### src/rtl/fifo_stream_out.sv
// rtl/fifo_stream_out.sv - credit-based skid buffer turning a fixed-latency FIFO read port into a valid/ready stream
//
// Purpose:
//   Pops an upstream FIFO whose read data appears RD_LATENCY cycles after the
//   pop strobe, parks returned words in a BUF_DEPTH-entry skid buffer and
//   presents the head word as a registered valid/ready stream. Pops are only
//   issued when a buffer slot is guaranteed for the returning word, so the
//   buffer cannot overflow.
//
// Ports:
//   clk         in   clock, all state on the rising edge
//   rst         in   asynchronous active-high reset
//   fifo_empty  in   upstream FIFO empty flag
//   fifo_pop    out  pop strobe to the upstream FIFO
//   fifo_q      in   upstream read data, valid RD_LATENCY cycles after a pop
//   flush       in   synchronous discard of buffered and in-flight words
//   out_valid   out  out_data holds a valid word
//   out_ready   in   consumer accepts the word
//   out_data    out  head-of-buffer word
//   beat_count  out  transfer counter (only with FIFO_STREAM_OUT_BEATCNT_EN)
//
// Configuration:
//   FIFO_STREAM_OUT_BEATCNT_EN  adds the 32-bit beat_count output.

module fifo_stream_out #(
    parameter int WIDTH          = 8,
    parameter int RD_LATENCY     = 1,
    parameter int BUF_DEPTH      = 4,
    parameter int BUF_ADDR_WIDTH = $clog2(BUF_DEPTH)
) (
    input  logic             clk,
    input  logic             rst,
    input  logic             fifo_empty,
    output logic             fifo_pop,
    input  logic [WIDTH-1:0] fifo_q,
    input  logic             flush,
    output logic             out_valid,
    input  logic             out_ready,
    output logic [WIDTH-1:0] out_data
`ifdef FIFO_STREAM_OUT_BEATCNT_EN
    ,
    output logic [31:0]      beat_count
`endif
);

    localparam int CW = BUF_ADDR_WIDTH + 1;

    logic [WIDTH-1:0]          mem [BUF_DEPTH];
    logic [BUF_ADDR_WIDTH-1:0] head;
    logic [BUF_ADDR_WIDTH-1:0] tail;
    logic [BUF_ADDR_WIDTH-1:0] head_next;
    logic [CW-1:0]             occ;
    logic [CW-1:0]             occ_next;
    logic [CW-1:0]             inflight;
    logic [CW-1:0]             later;
    logic [CW-1:0]             discard_cnt;
    logic                      started;
    logic                      ret;
    logic                      capture;
    logic                      xfer;

    assign xfer = out_valid && out_ready;

    // Registered occ is used for the credit check, so a slot freed by a
    // transfer only becomes a credit on the following cycle. 'started' keeps
    // the first pop off the cycle in which rst is released.
    assign fifo_pop = started && !fifo_empty && !flush &&
                      ((occ + inflight) < CW'(BUF_DEPTH));

    generate
        if (RD_LATENCY == 0) begin : g_lat0
            assign ret      = fifo_pop;
            assign inflight = '0;
            assign later    = '0;
        end else begin : g_latn
            logic [RD_LATENCY-1:0] pipe;

            always_ff @(posedge clk or posedge rst) begin
                if (rst) begin
                    pipe <= '0;
                end else begin
                    pipe[0] <= fifo_pop;
                    for (int i = 1; i < RD_LATENCY; i++) begin
                        pipe[i] <= pipe[i-1];
                    end
                end
            end

            assign ret = pipe[RD_LATENCY-1];

            always_comb begin
                inflight = '0;
                for (int i = 0; i < RD_LATENCY; i++) begin
                    inflight = inflight + CW'(pipe[i]);
                end
            end

            // Pops still outstanding once this cycle's return has landed.
            assign later = inflight - CW'(ret);
        end
    endgenerate

    // Returns are in order, so the next discard_cnt returns are exactly the
    // words that were in flight when the last flush hit.
    assign capture = ret && !flush && (discard_cnt == '0);

    always_comb begin
        occ_next  = occ + CW'(capture) - CW'(xfer);
        head_next = head + BUF_ADDR_WIDTH'(xfer);
    end

    always_ff @(posedge clk) begin
        if (capture) begin
            mem[tail] <= fifo_q;
        end
    end

    always_ff @(posedge clk or posedge rst) begin
        if (rst) begin
            occ         <= '0;
            head        <= '0;
            tail        <= '0;
            discard_cnt <= '0;
            started     <= 1'b0;
            out_valid   <= 1'b0;
            out_data    <= '0;
        end else begin
            started <= 1'b1;
            if (flush) begin
                occ         <= '0;
                head        <= '0;
                tail        <= '0;
                out_valid   <= 1'b0;
                discard_cnt <= later;
            end else begin
                if (ret && (discard_cnt != '0)) begin
                    discard_cnt <= discard_cnt - CW'(1);
                end
                if (capture) begin
                    tail <= tail + BUF_ADDR_WIDTH'(1);
                end
                head      <= head_next;
                occ       <= occ_next;
                out_valid <= (occ_next != '0);
                // Head slot equal to the write slot means the buffer is
                // otherwise empty (full is impossible while capturing), so
                // the word being captured is the new head.
                if (occ_next != '0) begin
                    out_data <= (capture && (tail == head_next)) ? fifo_q : mem[head_next];
                end
            end
        end
    end

`ifdef FIFO_STREAM_OUT_BEATCNT_EN
    always_ff @(posedge clk or posedge rst) begin
        if (rst) begin
            beat_count <= '0;
        end else if (xfer) begin
            beat_count <= beat_count + 32'd1;
        end
    end
`endif

endmodule

### config.mk
export PLATFORM = asap7
export DESIGN_NAME = fifo_stream_out
export DESIGN_NICKNAME = d
export VERILOG_FILES = /design/src/rtl/fifo_stream_out.sv
export SDC_FILE = /design/constraint.sdc
export NUM_CORES = 1
export LEC_CHECK = 0
export ABC_CLOCK_PERIOD_IN_PS = 401
export BUFFER_PORTS_ARGS = -buffer_cell BUFx2_ASAP7_75t_R
export CORE_UTILIZATION = 50
export CORNER = BC
export CTS_BUF_LIST = BUFx4_ASAP7_75t_R BUFx8_ASAP7_75t_R BUFx16f_ASAP7_75t_R
export CTS_CLUSTER_DIAMETER = 30
export CTS_CLUSTER_SIZE = 20
export DETAILED_ROUTE_END_ITERATION = 8
export HOLD_SLACK_MARGIN = 3.0
export PLACE_DENSITY = 0.7
export SLEW_MARGIN = 20
export SYNTH_ARGS = -nofsm -noshare
export SYNTH_HDL_FRONTEND = slang
export SYNTH_SLANG_ARGS = --single-unit
### constraint.sdc
# times in ps, capacitances in fF
create_clock -name clk -period 401 [get_ports clk]
set_input_delay 80.2 -clock clk [delete_from_list [all_inputs] [get_ports clk]]
set_output_delay 80.2 -clock clk [all_outputs]
set_load 2 [all_outputs]
Yosys cells after proc, flatten, opt, wreduce, memory -nomap -nowiden
Memory sizes are Yosys's and may differ from the RTL's. A register that Yosys moved wholly into a read port is not among the register bits.
Index checks and enable logic that the tools add are counted.
Widths: inputs -> output; s select.
{ "totals": {"ff_bits": 13, "ramBits": 32, "in_bits": 13, "elab_cells": 41, "n_memories": 1} }
{ "op_classes": {"n_addsub": 7, "order_cmp": 1, "n_mux": 9, "bitwise_logic": 1, "reduce_logical": 15} }
{ "mem_list": {"columns": ["memory", "depth", "width", "rd", "rd_ports_with_merged_regs", "wr", "line", "text"], "rows": [
  ["mem", 4, 8, 1, 1, 1, "48", "logic [WIDTH-1:0] mem [BUF_DEPTH];"]
]} }
{ "op_table": {"columns": ["op", "n"], "rows": [
  ["$mux 3", 3],
  ["$logic_and 1x1->1", 7],
  ["$add 3x1->3", 2],
  ["$mux 2", 3],
  ["$reduce_bool 3->1", 2],
  ["$reduce_bool 2->1", 2],
  ["$logic_not 3->1", 1],
  ["$lt 3x3->1 const B", 1],
  ["$mux 1", 3],
  ["$sub 3x1->3", 1],
  ["$sub 3x1->3 const B", 1],
  ["$add 2x1->2", 1],
  ["$add 2x1->2 const B", 1],
  ["$logic_not 1->1", 2],
  ["$reduce_and 2->1", 1],
  ["$sub 1x1->2", 1],
  ["$not 1->1", 1]
]} }

Logic depth before layout (Yosys ltp)
Gate-level depths: netlist of the first run.
{ "logic_depth": {"depth_word": 7, "mapped_depth": 13} }

Worst setup path before layout of the first run
OpenSTA, ideal clock, no wires.
{ "synth_timing": {"kind": "input to register", "start": "input flush", "end": "register out_data[2] (read register of mem)", "setup_ps": 15.4, "arrival_ps": 334.1, "setup_slack_ps": 51.5, "stages": 13, "path_buffers": 3, "path_cell_list": "BUFx4f > OR4x1 > XNOR2x2 > OR2x2 > FAx1 > XOR2x2 > XNOR2x2 > OR2x2 > OA31x2 > BUFx3 > BUFx4f > OAI21x1 > OAI22x1"} }
{ "synth_via": {"elab_chain_len": 7, "word_cells_on_any_way": 8, "cone_classes": "add/sub (2); bitwise (1); reduce/logical (5)"} }
{ "synth_lines": {"columns": ["item", "line", "text"], "rows": [
  ["from (decl)", "36", "input logic flush,"],
  ["$logic_not 1->1", "105", "assign capture = ret && !flush && (discard_cnt == '0);"],
  ["$logic_and 1x1->1 (2 in a row)", "105", null],
  ["$add 3x1->3", "108", "occ_next = occ + CW'(capture) - CW'(xfer);"],
  ["$sub 3x1->3", "108", null],
  ["$reduce_bool 3->1", "148", "if (occ_next != '0) begin"],
  ["$reduce_and 2->1 (no line) (*)", null, null],
  ["to (decl)", "39", "output logic [WIDTH-1:0] out_data"]
]} }
Mark *: on every way between the ends. The rest lies on a longest branch, timed or not.
A chain may end at the register's enable or synchronous reset.

Final worst setup path of the first run
{ "layout_timing": {"start": "register discard_cnt[1]", "end": "register out_data[5] (read register of mem)"} }
{ "layout_via": {"elab_chain_len": 6} }
{ "layout_lines": {"columns": ["item", "line", "text"], "rows": [
  ["from (decl)", "56", "logic [CW-1:0] discard_cnt;"],
  ["from (signal assigned)", "134", "discard_cnt <= later;"],
  ["from (signal assigned)", "137", "discard_cnt <= discard_cnt - CW'(1);"],
  ["$logic_not 3->1", "105", null],
  ["$logic_and 1x1->1", "105", null],
  ["$add 3x1->3", "108", null],
  ["$sub 3x1->3", "108", null],
  ["$reduce_bool 3->1", "148", null],
  ["$reduce_and 2->1 (no line)", null, null]
]} }
Every way passes these cells.

==> flow_results.xml, run 1 <==
<?xml version="1.0" encoding="UTF-8"?>
<metrics>
  <group name="timing">
    <metric name="maxClockFrequency" unit="MHz">3010</metric>
    <metric name="setup_ws" unit="ps">68.3</metric>
    <metric name="clock_skew" unit="ps">3.25</metric>
    <metric name="worst_slew_margin_rel" unit="%">58.6</metric>
    <metric name="drv_slew" unit="">0</metric>
    <metric name="worst_slew_pin_slew" unit="ps">132</metric>
    <metric name="fin_crit" unit="ps">333</metric>
    <metric name="rsz0062_at_grt" unit="">false</metric>
    <metric name="final_hold_viol_count" unit="">0</metric>
    <metric name="timing.final.setup_violations" unit="">0</metric>
    <metric name="setup_tns" unit="ps">0</metric>
    <metric name="crit_share_post_route" unit="%">83.0</metric>
  </group>
  <group name="synthesis">
    <metric name="synth.ff_latch_count" unit="">53</metric>
    <metric name="synth.most_common_cell" unit="">AO21x1</metric>
    <metric name="synth-seq-area-share" unit="%">44.9</metric>
    <metric name="yosys_warnings" unit="">1</metric>
    <metric name="syn_area_per_cell" unit="µm²">0.138</metric>
    <metric name="synth_cell_types" unit="">33</metric>
    <metric name="synth_area" unit="µm²">38.5</metric>
    <metric name="postSynthCellCount" unit="">280</metric>
    <metric name="netlist_top_cells_area" unit="">DFFHQNx1 24%, DFFASRHQNx1 21%, AO21x1 10%, NOR2x1 8.4%, AND3x1 3.9%</metric>
    <metric name="ys_top_cells_by_count" unit="">44 x AO21x1, 37 x NOR2x1, 32 x DFFHQNx1</metric>
    <metric name="ys_dominant_reg_cell" unit="">DFFHQNx1</metric>
    <metric name="post-synth-top-area-cell" unit="">DFFHQNx1</metric>
    <metric name="synth-async-reset-ratio" unit="%">39.6</metric>
    <metric name="yosysTopAreaCellShare" unit="%">24.2</metric>
  </group>
  <group name="global_route">
    <metric name="grt_total_usage" unit="%">6.96</metric>
    <metric name="global_route.overflow_total" unit="">0</metric>
    <metric name="grt_start_max_net_pins" unit="">22</metric>
    <metric name="number_of_global_route_vias_before_repair" unit="">2149</metric>
    <metric name="grt_pass1_wl" unit="µm">1010</metric>
  </group>
  <group name="cts">
    <metric name="cts-root-buf" unit="">BUFx4</metric>
    <metric name="post_cts.resized_instances" unit="">0</metric>
    <metric name="cts_buffers" unit="">5</metric>
    <metric name="cts_tree" unit="">built</metric>
    <metric name="cts_setup_buffers" unit="">0</metric>
    <metric name="clock_tree.buffer_depth" unit="">2</metric>
    <metric name="cts.clk_slew.worst_paths" unit="ps">21</metric>
    <metric name="htree_num_levels" unit="">2</metric>
    <metric name="cts.sinks" unit="">53</metric>
    <metric name="ctsHoldBuffers" unit="">0</metric>
    <metric name="clk_latency" unit="ps">44</metric>
  </group>
  <group name="floorplanning">
    <metric name="die-area" unit="µm²">116</metric>
    <metric name="design.portCount" unit="">23</metric>
    <metric name="chipWidth" unit="µm">10.8</metric>
    <metric name="die_height" unit="µm">10.8</metric>
    <metric name="coreArea" unit="µm²">75.6</metric>
    <metric name="start_util" unit="%">50.9</metric>
    <metric name="std_cell_rows" unit="">32</metric>
  </group>
  <group name="place">
    <metric name="dp_slack" unit="ps">37.7</metric>
    <metric name="final_hpwl_from_detailed_placement" unit="µm">448</metric>
    <metric name="routabilityCongestion" unit="">0.507</metric>
    <metric name="port_buffers" unit="">22</metric>
  </group>
  <group name="drt">
    <metric name="drt-total-wl" unit="µm">623</metric>
    <metric name="drt_first_pass_iters" unit="">4</metric>
    <metric name="drc_marker_count_from_the_first_detailed_route_iteration" unit="">72</metric>
    <metric name="wl_per_cell" unit="µm">1.64</metric>
    <metric name="antenna_left" unit="">0</metric>
    <metric name="route.vias.total" unit="">2429</metric>
    <metric name="route.detailed.vias_per_inst" unit="">6.39</metric>
    <metric name="drc_errors" unit="">0</metric>
  </group>
  <group name="critical_path">
    <metric name="dominant_delay_contributor_by_cell_family_on_the_critical_path" unit="">simple AND/OR/NAND/NOR gates</metric>
    <metric name="critical_path.endpoint_type" unit="">register</metric>
    <metric name="cp_cell_sequence" unit="">NAND2x2, OR4x1, XNOR2x2, OR2x2, FAx1, XOR2x2, XNOR2x2, OR2x2, OA31x2, OAI21x1, OAI22x1</metric>
    <metric name="critical-path-slowest-cell" unit="">DFFASRHQNx1</metric>
    <metric name="crit_required" unit="ps">431</metric>
    <metric name="stage_delay_of_the_slowest_cell_on_the_critical_path" unit="ps">59</metric>
    <metric name="worst_r2r_path_depth" unit="">11</metric>
    <metric name="crit_fanout" unit="">17</metric>
    <metric name="type_of_the_setup_path_with_the_least_slack" unit="">reg -&gt; reg</metric>
    <metric name="worst_ep_arrival_time" unit="ps">363</metric>
    <metric name="critical_path.n_buffers_inverters" unit="">0</metric>
    <metric name="cp-start-kind" unit="">register</metric>
    <metric name="worstSetupPathDepth" unit="">11</metric>
  </group>
  <group name="pwr">
    <metric name="power_density_of_the_placed_cells" unit="mW/mm²">17200</metric>
    <metric name="total_leakage_power" unit="µW">0.0223</metric>
    <metric name="vdd_drop_max" unit="µV">3120</metric>
  </group>
  <group name="finish">
    <metric name="ant_cells" unit="">0</metric>
    <metric name="finish.net_count" unit="">329</metric>
    <metric name="drive_gt1_share" unit="%">26.3</metric>
    <metric name="number_of_inserted_filler_cells_in_the_final_layout" unit="">434</metric>
    <metric name="area_growth_syn_to_layout" unit="%">9.88</metric>
  </group>
  <group name="hold_path">
    <metric name="hold_path_depth" unit="">1</metric>
    <metric name="min_path_type" unit="">reg -&gt; reg</metric>
  </group>
  <group name="run_status">
    <metric name="status" unit="">complete, no violations</metric>
  </group>
  <group name="run">
    <metric name="drv.max_cap_violation_count" unit="">0</metric>
  </group>
</metrics>
cell usage in the layout (no fill, tap or decap), types with 2 or more instances in the layout:
| master | synthesis | routed |
|---|---|---|
| AND2x2 | 16 | 16 |
| AND3x1 | 17 | 17 |
| AO21x1 | 44 | 44 |
| BUFx2 | 11 | 22 |
| BUFx4 | 0 | 5 |
| DFFASRHQNx1 | 21 | 21 |
| DFFHQNx1 | 32 | 32 |
| INVx1 | 20 | 21 |
| INVx2 | 2 | 3 |
| NAND2x1 | 3 | 3 |
| NOR2x1 | 37 | 37 |
| OA211x2 | 8 | 8 |
| OA21x2 | 13 | 13 |
| OAI21x1 | 8 | 8 |
| OAI22x1 | 8 | 8 |
| OR2x2 | 2 | 2 |
| OR3x1 | 12 | 12 |
| OR4x1 | 4 | 4 |
| TIEHIx1 | 1 | 22 |
| XNOR2x2 | 5 | 5 |
| XOR2x2 | 2 | 2 |
registers in the layout, summed over array words and instances, names as in the netlist:
name         flops
discard_cnt      3
g_latn.pipe      1
head             2
mem             32
occ              3
out_data         8
out_valid        1
started          1
tail             2
through the flow:
| step | total power [µW] | instance area, µm² | std cells | utilization [%] | hold WS (ps) |
|---|---|---|---|---|---|
| after floorplan | 602 | 39.4 | 301 | - | 37.3 |
| after global placement | 638 | 41.6 | 372 | 55.1 | 38.6 |
| after detailed placement | 642 | 41.6 | 372 | 55.1 | 38.9 |
| after CTS | 733 | 42.3 | 380 | 56.0 | 39.0 |
| after global routing | 756 | 42.3 | 380 | 56.0 | 40.1 |
| final | 728 | 42.3 | 380 | 56.0 | 38.8 |
metal layers:
layer	wire [µm]	vias to the layer above	global-route usage (%)	part of all wire, %
M5	15	0	1.94	2.4
M4	62	16	2.51	10
M3	262	95	11.7	42
M6	0	0	0	0
M2	281	1323	18.4	45
M1	-	995	-	-
M7	0	-	0	0
worst register-to-register path, stage delays in order, from the launching register on:
cell	delay, ps
DFFASRHQNx1	59
NAND2x2	13
OR4x1	37
XNOR2x2	24
OR2x2	18
FAx1	18
XOR2x2	30
XNOR2x2	21
OR2x2	14
OA31x2	48
OAI21x1	24
OAI22x1	14
final timing paths:
kind | startpoint | endpoint | slack [ps]
worst min register to register | out_data[2]$_DFFE_PP0P_ | out_data[2]$_DFFE_PP0P_ | 39
worst min-delay path | out_data[2]$_DFFE_PP0P_ | out_data[2]$_DFFE_PP0P_ | 39
min in group asynchronous | rst | out_data[3]$_DFFE_PP0P_ | 64
worst max-delay path | discard_cnt[1]$_DFFE_PP0P_ | out_data[5]$_DFFE_PP0P_ | 68
worst max register to register | discard_cnt[1]$_DFFE_PP0P_ | out_data[5]$_DFFE_PP0P_ | 68
max in group asynchronous | rst | started$_DFF_PP0_ | 312
kinds of logic (layout without fill, tap and decap cells):
group	after synthesis	after routing	synth area share (%)
simple gates	96	96	22.4
other cells	1	22	0.114
buf+inv	37	52	5.87
flops	53	53	44.9
compound gates	85	85	23.2
fa+ha+maj	1	1	0.530
xor+xnor	7	7	2.92
area by class of cell:
class,count,area (µm²),share of cell area [%]
multi-input cells,189,18.9,44.7
clock inverters,3,0.175,0.414
repair buffers,22,1.60,3.79
well taps,64,1.87,4.41
inverters,22,0.991,2.34
clock buffers,5,0.510,1.21
tie cells,22,0.962,2.27
flip-flops and latches,53,17.3,40.9
report_power, final:
part	total [µW]	internal [µW]	switching [µW]
Combinational	329	179	150
Clock	96.0	33.0	63.1
Sequential	303	264	39.6
Note: power is estimated with default switching activity, not from simulation.
==> run 2, diff against run 1 <==
--- a/config.mk
+++ b/config.mk
@@ -5,7 +5,7 @@
 export SDC_FILE = /design/constraint.sdc
 export NUM_CORES = 1
 export LEC_CHECK = 0
-export ABC_CLOCK_PERIOD_IN_PS = 401
+export ABC_CLOCK_PERIOD_IN_PS = 305
 export BUFFER_PORTS_ARGS = -buffer_cell BUFx2_ASAP7_75t_R
 export CORE_UTILIZATION = 50
 export CORNER = BC
@@ -14,7 +14,7 @@
 export CTS_CLUSTER_SIZE = 20
 export DETAILED_ROUTE_END_ITERATION = 8
 export HOLD_SLACK_MARGIN = 3.0
-export PLACE_DENSITY = 0.7
+export PLACE_DENSITY = 0.73
 export SLEW_MARGIN = 20
 export SYNTH_ARGS = -nofsm -noshare
 export SYNTH_HDL_FRONTEND = slang
==> constraint.sdc (replaced) <==
# times in ps, capacitances in fF
create_clock -name clk -period 305 [get_ports clk]
set_input_delay 61 -clock clk [delete_from_list [all_inputs] [get_ports clk]]
set_output_delay 61 -clock clk [all_outputs]
set_load 2 [all_outputs]
==> run 2 against run 1 <==
  * Setup slack worse by 59 ps
  * Power up 36%
  * Cell count up 3.4%
  * Fmax is 12% higher
  * Sequential share of layout area fell by 1.3 points
  * Non-clock buffer count is 13 higher
  * Die area is the same
  * Count of clock-buffer cells in the layout unchanged
==> flow_results.xml, run 2 (synthesis gave the netlist of run 1 again) <==
<?xml version="1.0" encoding="UTF-8"?>
<metrics>
  <group name="critical_path">
    <metric name="critical-path-slowest-cell" unit="">DFFASRHQNx1</metric>
    <metric name="crit_required" unit="ps">336</metric>
    <metric name="critical_path.endpoint_type" unit="">register</metric>
    <metric name="worst_ep_arrival_time" unit="ps">327</metric>
    <metric name="cp-start-kind" unit="">register</metric>
    <metric name="dominant_delay_contributor_by_cell_family_on_the_critical_path" unit="">simple AND/OR/NAND/NOR gates</metric>
    <metric name="type_of_the_setup_path_with_the_least_slack" unit="">reg -&gt; reg</metric>
    <metric name="rrSetupSlack" unit="ps">9</metric>
    <metric name="worst_r2r_path_depth" unit="">12</metric>
    <metric name="r2r-start" unit="">discard_cnt[1]$_DFFE_PP0P_</metric>
    <metric name="cp_cell_sequence" unit="">NAND2x2, OR4x1, XNOR2x2, OR2x2, FAx1, XOR2x2, XNOR2x2, OR2x2, OA31x2, BUFx6f, OAI21x1, OAI22x1</metric>
    <metric name="reg2reg_to" unit="">out_data[7]$_DFFE_PP0P_</metric>
    <metric name="crit_fanout" unit="">7</metric>
    <metric name="stage_delay_of_the_slowest_cell_on_the_critical_path" unit="ps">51</metric>
    <metric name="critical_path.n_buffers_inverters" unit="">1</metric>
  </group>
  <group name="drt">
    <metric name="antenna_left" unit="">0</metric>
    <metric name="drc_marker_count_from_the_first_detailed_route_iteration" unit="">33</metric>
    <metric name="detailroute.wirelength.m4" unit="µm">58</metric>
    <metric name="drt_m2_wl" unit="µm">268</metric>
    <metric name="drt_first_pass_iters" unit="">2</metric>
    <metric name="drt-total-wl" unit="µm">644</metric>
    <metric name="route.vias.total" unit="">2500</metric>
    <metric name="m3_wirelength" unit="µm">299</metric>
    <metric name="wl_per_cell" unit="µm">1.64</metric>
    <metric name="drc_errors" unit="">0</metric>
    <metric name="route.detailed.vias_per_inst" unit="">6.36</metric>
  </group>
  <group name="global_route">
    <metric name="number_of_global_route_vias_before_repair" unit="">2337</metric>
    <metric name="grt_total_usage" unit="%">7.35</metric>
    <metric name="grt_pass1_wl" unit="µm">1060</metric>
    <metric name="global_route.overflow_total" unit="">0</metric>
    <metric name="grt_start_max_net_pins" unit="">22</metric>
  </group>
  <group name="timing">
    <metric name="worst_slew_pin_slew" unit="ps">129</metric>
    <metric name="maxClockFrequency" unit="MHz">3380</metric>
    <metric name="worst_slew_margin_rel" unit="%">59.8</metric>
    <metric name="crit_share_post_route" unit="%">97.1</metric>
    <metric name="timing.final.setup_violations" unit="">0</metric>
    <metric name="final_hold_viol_count" unit="">0</metric>
    <metric name="rsz0062_at_grt" unit="">false</metric>
    <metric name="fin_crit" unit="ps">296</metric>
    <metric name="clock_skew" unit="ps">3.13</metric>
    <metric name="setup_tns" unit="ps">0</metric>
    <metric name="drv_slew" unit="">0</metric>
  </group>
  <group name="hold_path">
    <metric name="holdCritStartpoint" unit="">fifo_empty</metric>
    <metric name="hold_path_end" unit="">g_latn.pipe$_DFF_PP0_</metric>
    <metric name="hold_path_depth" unit="">3</metric>
    <metric name="min_path_type" unit="">in -&gt; reg</metric>
  </group>
  <group name="cts">
    <metric name="cts.sinks" unit="">53</metric>
    <metric name="clock_tree.buffer_depth" unit="">2</metric>
    <metric name="cts.clk_slew.worst_paths" unit="ps">22</metric>
    <metric name="htree_num_levels" unit="">2</metric>
    <metric name="cts_buffers" unit="">5</metric>
    <metric name="cts_tree" unit="">built</metric>
    <metric name="clk_latency" unit="ps">44</metric>
    <metric name="cts_setup_buffers" unit="">0</metric>
    <metric name="cts-root-buf" unit="">BUFx4</metric>
    <metric name="post_cts.resized_instances" unit="">0</metric>
    <metric name="ctsHoldBuffers" unit="">0</metric>
  </group>
  <group name="floorplanning">
    <metric name="std_cell_rows" unit="">32</metric>
    <metric name="die_height" unit="µm">10.8</metric>
    <metric name="die-area" unit="µm²">116</metric>
    <metric name="chipWidth" unit="µm">10.8</metric>
    <metric name="start_util" unit="%">50.9</metric>
    <metric name="coreArea" unit="µm²">75.6</metric>
    <metric name="design.portCount" unit="">23</metric>
  </group>
  <group name="place">
    <metric name="final_hpwl_from_detailed_placement" unit="µm">480</metric>
    <metric name="port_buffers" unit="">22</metric>
    <metric name="routabilityCongestion" unit="">0.520</metric>
  </group>
  <group name="finish">
    <metric name="ant_cells" unit="">0</metric>
    <metric name="layout.cells.most_common" unit="">AO21x1</metric>
    <metric name="area_growth_syn_to_layout" unit="%">13.4</metric>
    <metric name="largest_register_ffs" unit="">32</metric>
    <metric name="top_register" unit="">mem</metric>
    <metric name="mostFrequentLayoutCells" unit="">44 x AO21x1, 37 x NOR2x1, 32 x DFFHQNx1</metric>
    <metric name="layout_top_registers" unit="">mem: 32 flops, out_data: 8 flops</metric>
    <metric name="drive_gt1_share" unit="%">29.5</metric>
    <metric name="finish.net_count" unit="">342</metric>
  </group>
  <group name="pwr">
    <metric name="p_sw" unit="µW">344</metric>
    <metric name="combPwrFrac" unit="%">46.5</metric>
    <metric name="sw_frac_of_total" unit="%">34.7</metric>
    <metric name="power_density_of_the_placed_cells" unit="mW/mm²">22700</metric>
    <metric name="p_total" unit="µW">992</metric>
    <metric name="total_leakage_power" unit="µW">0.0239</metric>
    <metric name="vdd_drop_max" unit="µV">5090</metric>
    <metric name="power_frac_seq" unit="%">40.2</metric>
    <metric name="intPower" unit="µW">648</metric>
    <metric name="clock_power_share" unit="%">13.3</metric>
  </group>
  <group name="run">
    <metric name="drv.max_cap_violation_count" unit="">0</metric>
  </group>
  <group name="run_status">
    <metric name="status" unit="">complete, no violations</metric>
  </group>
</metrics>
run 2: power groups by stage:
stage | clock network [µW] | logic (µW) | registers (µW)
6_report | 132 | 461 | 398
5_1_grt | 140 | 482 | 403
4_1_cts | 134 | 462 | 399
3_5_place_dp | 0 | 461 | 409
3_3_place_gp | 0 | 456 | 408
2_1_floorplan | 0 | 404 | 402
run 2: final cells by class:
class                      instances  area (µm²)
clock buffer                       5       0.510
clock inverter                     3       0.233
fill                             412        31.9
inverter                          22       0.991
multi-input combinational        189        18.9
sequential                        53        17.3
tap                               64        1.87
tie                               22       0.962
timing repair buffer              35        2.89
run 2: worst register-to-register path: stages, from the launching register on:
cell         delay [ps]
DFFASRHQNx1          51
NAND2x2              11
OR4x1                31
XNOR2x2              22
OR2x2                18
FAx1                 18
XOR2x2               29
XNOR2x2              21
OR2x2                14
OA31x2               24
BUFx6f               18
OAI21x1              12
OAI22x1              13
run 2: metrics by stage:
| stage | instances | util (%) | setup slack (ps) | hold slack, ps | instance area (µm²) |
|---|---|---|---|---|---|
| floorplan | 301 | - | -7.16 | 36.2 | 39.8 |
| global placement | 385 | 56.7 | 0.00375 | 37.3 | 42.9 |
| detailed placement | 385 | 56.7 | -2.80 | 37.7 | 42.9 |
| CTS | 393 | 57.7 | 6.34 | 29.8 | 43.6 |
| global route | 393 | 57.8 | 0.218 | 29.3 | 43.7 |
| finish | 393 | 57.8 | 8.92 | 30.1 | 43.7 |
run 2: metal layers:
| metal | GRT usage, % | share of wire [%] |
|---|---|---|
| M6 | 0 | 0 |
| M4 | 1.58 | 9.0 |
| M5 | 2.20 | 2.6 |
| M3 | 13.7 | 46 |
| M7 | 0 | 0 |
| M2 | 18.5 | 42 |
run 2: worst max path at each step:
stage | endpoint | depth (start not counted) | slack (ps) | from
floorplan | out_data[2]$_DFFE_PP0P_ | 13 | -7 | flush
detailed placement | out_data[1]$_DFFE_PP0P_ | 12 | -3 | flush
finish | out_data[7]$_DFFE_PP0P_ | 12 | 9 | discard_cnt[1]$_DFFE_PP0P_
global route | out_data[7]$_DFFE_PP0P_ | 12 | 0.2 | discard_cnt[1]$_DFFE_PP0P_
CTS | out_data[1]$_DFFE_PP0P_ | 12 | 6 | discard_cnt[1]$_DFFE_PP0P_
global placement | out_data[0]$_DFFE_PP0P_ | 12 | 0.004 | flush
==> run 3, diff against run 2 <==
--- a/config.mk
+++ b/config.mk
@@ -7,9 +7,10 @@
 export LEC_CHECK = 0
 export ABC_CLOCK_PERIOD_IN_PS = 305
 export BUFFER_PORTS_ARGS = -buffer_cell BUFx2_ASAP7_75t_R
+export CORE_ASPECT_RATIO = 0.7
 export CORE_UTILIZATION = 50
 export CORNER = BC
-export CTS_BUF_LIST = BUFx4_ASAP7_75t_R BUFx8_ASAP7_75t_R BUFx16f_ASAP7_75t_R
+export CTS_BUF_LIST = BUFx4_ASAP7_75t_R
 export CTS_CLUSTER_DIAMETER = 30
 export CTS_CLUSTER_SIZE = 20
 export DETAILED_ROUTE_END_ITERATION = 8
==> run 3 against run 2 <==
  * Non-clock buffer count stayed put
  * Power is 0.40% lower
  * Routed wire length increased by 6.1%
  * Via count increased by 2.2%
  * Design area shrank 0.97%
  * Count of clock-buffer cells in the layout unchanged
  * Core utilization is 1.3 points higher
  * Combinational power hardly changed
  * Sequential power is essentially flat
  * Critical endpoint is now out_data[3]$_DFFE_PP0P_
==> flow_results.xml, run 3 (synthesis gave the netlist of run 1 again) <==
<?xml version="1.0" encoding="UTF-8"?>
<metrics>
  <group name="finish">
    <metric name="drive_gt1_share" unit="%">29.5</metric>
    <metric name="final_design_area_no_fill" unit="µm²">43.2</metric>
    <metric name="mostFrequentLayoutCells" unit="">44 x AO21x1, 37 x NOR2x1, 32 x DFFHQNx1</metric>
    <metric name="finish.net_count" unit="">342</metric>
    <metric name="top_register" unit="">mem</metric>
    <metric name="ant_cells" unit="">0</metric>
    <metric name="area_growth_syn_to_layout" unit="%">12.3</metric>
    <metric name="largest_register_ffs" unit="">32</metric>
    <metric name="layout.cells.most_common" unit="">AO21x1</metric>
    <metric name="layout_top_registers" unit="">mem: 32 flops, out_data: 8 flops</metric>
  </group>
  <group name="drt">
    <metric name="drc_marker_count_from_the_first_detailed_route_iteration" unit="">49</metric>
    <metric name="drc_errors" unit="">0</metric>
    <metric name="route.detailed.vias_per_inst" unit="">6.71</metric>
    <metric name="route.vias.total" unit="">2555</metric>
    <metric name="wl_per_cell" unit="µm">1.79</metric>
    <metric name="drt_first_pass_iters" unit="">3</metric>
    <metric name="antenna_left" unit="">0</metric>
    <metric name="drt-total-wl" unit="µm">683</metric>
  </group>
  <group name="timing">
    <metric name="crit_share_post_route" unit="%">96.7</metric>
    <metric name="drv_slew" unit="">0</metric>
    <metric name="final_hold_viol_count" unit="">0</metric>
    <metric name="rsz0062_at_grt" unit="">false</metric>
    <metric name="worst_slew_margin_rel" unit="%">59.3</metric>
    <metric name="timing.final.setup_violations" unit="">0</metric>
    <metric name="fin_crit" unit="ps">295</metric>
    <metric name="setup_tns" unit="ps">0</metric>
    <metric name="clock_skew" unit="ps">3.74</metric>
    <metric name="maxClockFrequency" unit="MHz">3390</metric>
    <metric name="worst_slew_pin_slew" unit="ps">130</metric>
  </group>
  <group name="place">
    <metric name="port_buffers" unit="">22</metric>
    <metric name="post_dp_cell_area" unit="µm²">42.5</metric>
    <metric name="final_hpwl_from_detailed_placement" unit="µm">500</metric>
    <metric name="routabilityCongestion" unit="">0.539</metric>
  </group>
  <group name="global_route">
    <metric name="grt_total_usage" unit="%">7.56</metric>
    <metric name="grt_start_max_net_pins" unit="">22</metric>
    <metric name="number_of_global_route_vias_before_repair" unit="">2170</metric>
    <metric name="global_route.overflow_total" unit="">0</metric>
    <metric name="grt_pass1_wl" unit="µm">1100</metric>
  </group>
  <group name="critical_path">
    <metric name="critical_path.endpoint_type" unit="">register</metric>
    <metric name="critical_path.n_buffers_inverters" unit="">1</metric>
    <metric name="type_of_the_setup_path_with_the_least_slack" unit="">reg -&gt; reg</metric>
    <metric name="cp_cell_sequence" unit="">NAND2x2, OR4x1, XNOR2x2, OR2x2, FAx1, XOR2x2, XNOR2x2, OR2x2, OA31x2, BUFx6f, OAI21x1, OAI22x1</metric>
    <metric name="stage_delay_of_the_slowest_cell_on_the_critical_path" unit="ps">52</metric>
    <metric name="crit_fanout" unit="">9</metric>
    <metric name="dominant_delay_contributor_by_cell_family_on_the_critical_path" unit="">simple AND/OR/NAND/NOR gates</metric>
    <metric name="worst_ep_arrival_time" unit="ps">326</metric>
    <metric name="cp-start-kind" unit="">register</metric>
    <metric name="crit_required" unit="ps">336</metric>
    <metric name="critical-path-slowest-cell" unit="">DFFASRHQNx1</metric>
  </group>
  <group name="run">
    <metric name="drv.max_cap_violation_count" unit="">0</metric>
  </group>
  <group name="cts">
    <metric name="cts_setup_buffers" unit="">0</metric>
    <metric name="cts-root-buf" unit="">BUFx4</metric>
    <metric name="cts.clk_slew.worst_paths" unit="ps">23</metric>
    <metric name="cts_buffers" unit="">5</metric>
    <metric name="clk_latency" unit="ps">45</metric>
    <metric name="post_cts.resized_instances" unit="">0</metric>
    <metric name="htree_num_levels" unit="">2</metric>
    <metric name="clock_tree.buffer_depth" unit="">2</metric>
    <metric name="cts.sinks" unit="">53</metric>
    <metric name="ctsHoldBuffers" unit="">0</metric>
    <metric name="cts_tree" unit="">built</metric>
  </group>
  <group name="floorplanning">
    <metric name="die-area" unit="µm²">117</metric>
    <metric name="die_height" unit="µm">9.34</metric>
    <metric name="coreArea" unit="µm²">73.2</metric>
    <metric name="chipWidth" unit="µm">12.5</metric>
    <metric name="design.portCount" unit="">23</metric>
    <metric name="std_cell_rows" unit="">26</metric>
    <metric name="start_util" unit="%">52.6</metric>
  </group>
  <group name="hold_path">
    <metric name="min_path_type" unit="">in -&gt; reg</metric>
  </group>
  <group name="run_status">
    <metric name="status" unit="">complete, no violations</metric>
  </group>
  <group name="pwr">
    <metric name="vdd_drop_max" unit="µV">10000</metric>
    <metric name="total_leakage_power" unit="µW">0.0238</metric>
    <metric name="power_density_of_the_placed_cells" unit="mW/mm²">22800</metric>
  </group>
</metrics>
run 3: tightest hold or removal path, delay by kind of cell:
family / cells / cell delay, ps
buffers and inverters: 2 / 16
AND/OR/NAND/NOR: 1 / 11
run 3: final cells by class:
type                       instances  area (µm²)
tie                               22       0.962
clock buffer                       5       0.510
sequential                        53        17.3
multi-input combinational        189        18.9
clock inverter                     3       0.190
inverter                          22       0.991
fill                             416        29.9
timing repair buffer              35        2.86
tap                               52        1.52
run 3: through the flow:
stage | power, µW | hold WS (ps) | utilization, % | cells | setup slack [ps]
6_report | 988 | 28.8 | 59.1 | 381 | 9.99
5_1_grt | 1020 | 26.8 | 59.1 | 381 | 2.67
4_1_cts | 992 | 28.8 | 59.1 | 381 | 10.4
3_5_place_dp | 870 | 37.8 | 58.1 | 373 | 0.0996
3_3_place_gp | 864 | 37.4 | 58.1 | 373 | 2.22
2_1_floorplan | 806 | 36.2 | - | 301 | -7.16
run 3: where the power goes:
group / internal [µW] / switching (µW)
logic: 252 / 208
clock network: 43.7 / 85.2
registers: 346 / 53.1
run 3: routing by layer:
metal	vias up	GRT usage, %	wire length (µm)
M1	1021	-	-
M2	1361	22.0	314
M3	157	11.1	263
M4	16	2.27	88
M5	0	2.38	16
M6	0	0	0
M7	-	0	0
run 3: final timing paths:
| check | cells after the start | from | to | slack (ps) |
|---|---|---|---|---|
| max | 12 | discard_cnt[1]$_DFFE_PP0P_ | out_data[3]$_DFFE_PP0P_ | 10 |
| min | 3 | fifo_empty | g_latn.pipe$_DFF_PP0_ | 29 |
| max reg2reg | 12 | discard_cnt[1]$_DFFE_PP0P_ | out_data[3]$_DFFE_PP0P_ | 10 |
| min reg2reg | 1 | out_data[4]$_DFFE_PP0P_ | out_data[4]$_DFFE_PP0P_ | 37 |
| max in group asynchronous | 2 | rst | head[1]$_DFF_PP0_ | 238 |
| min in group asynchronous | 2 | rst | occ[1]$_DFF_PP0_ | 45 |
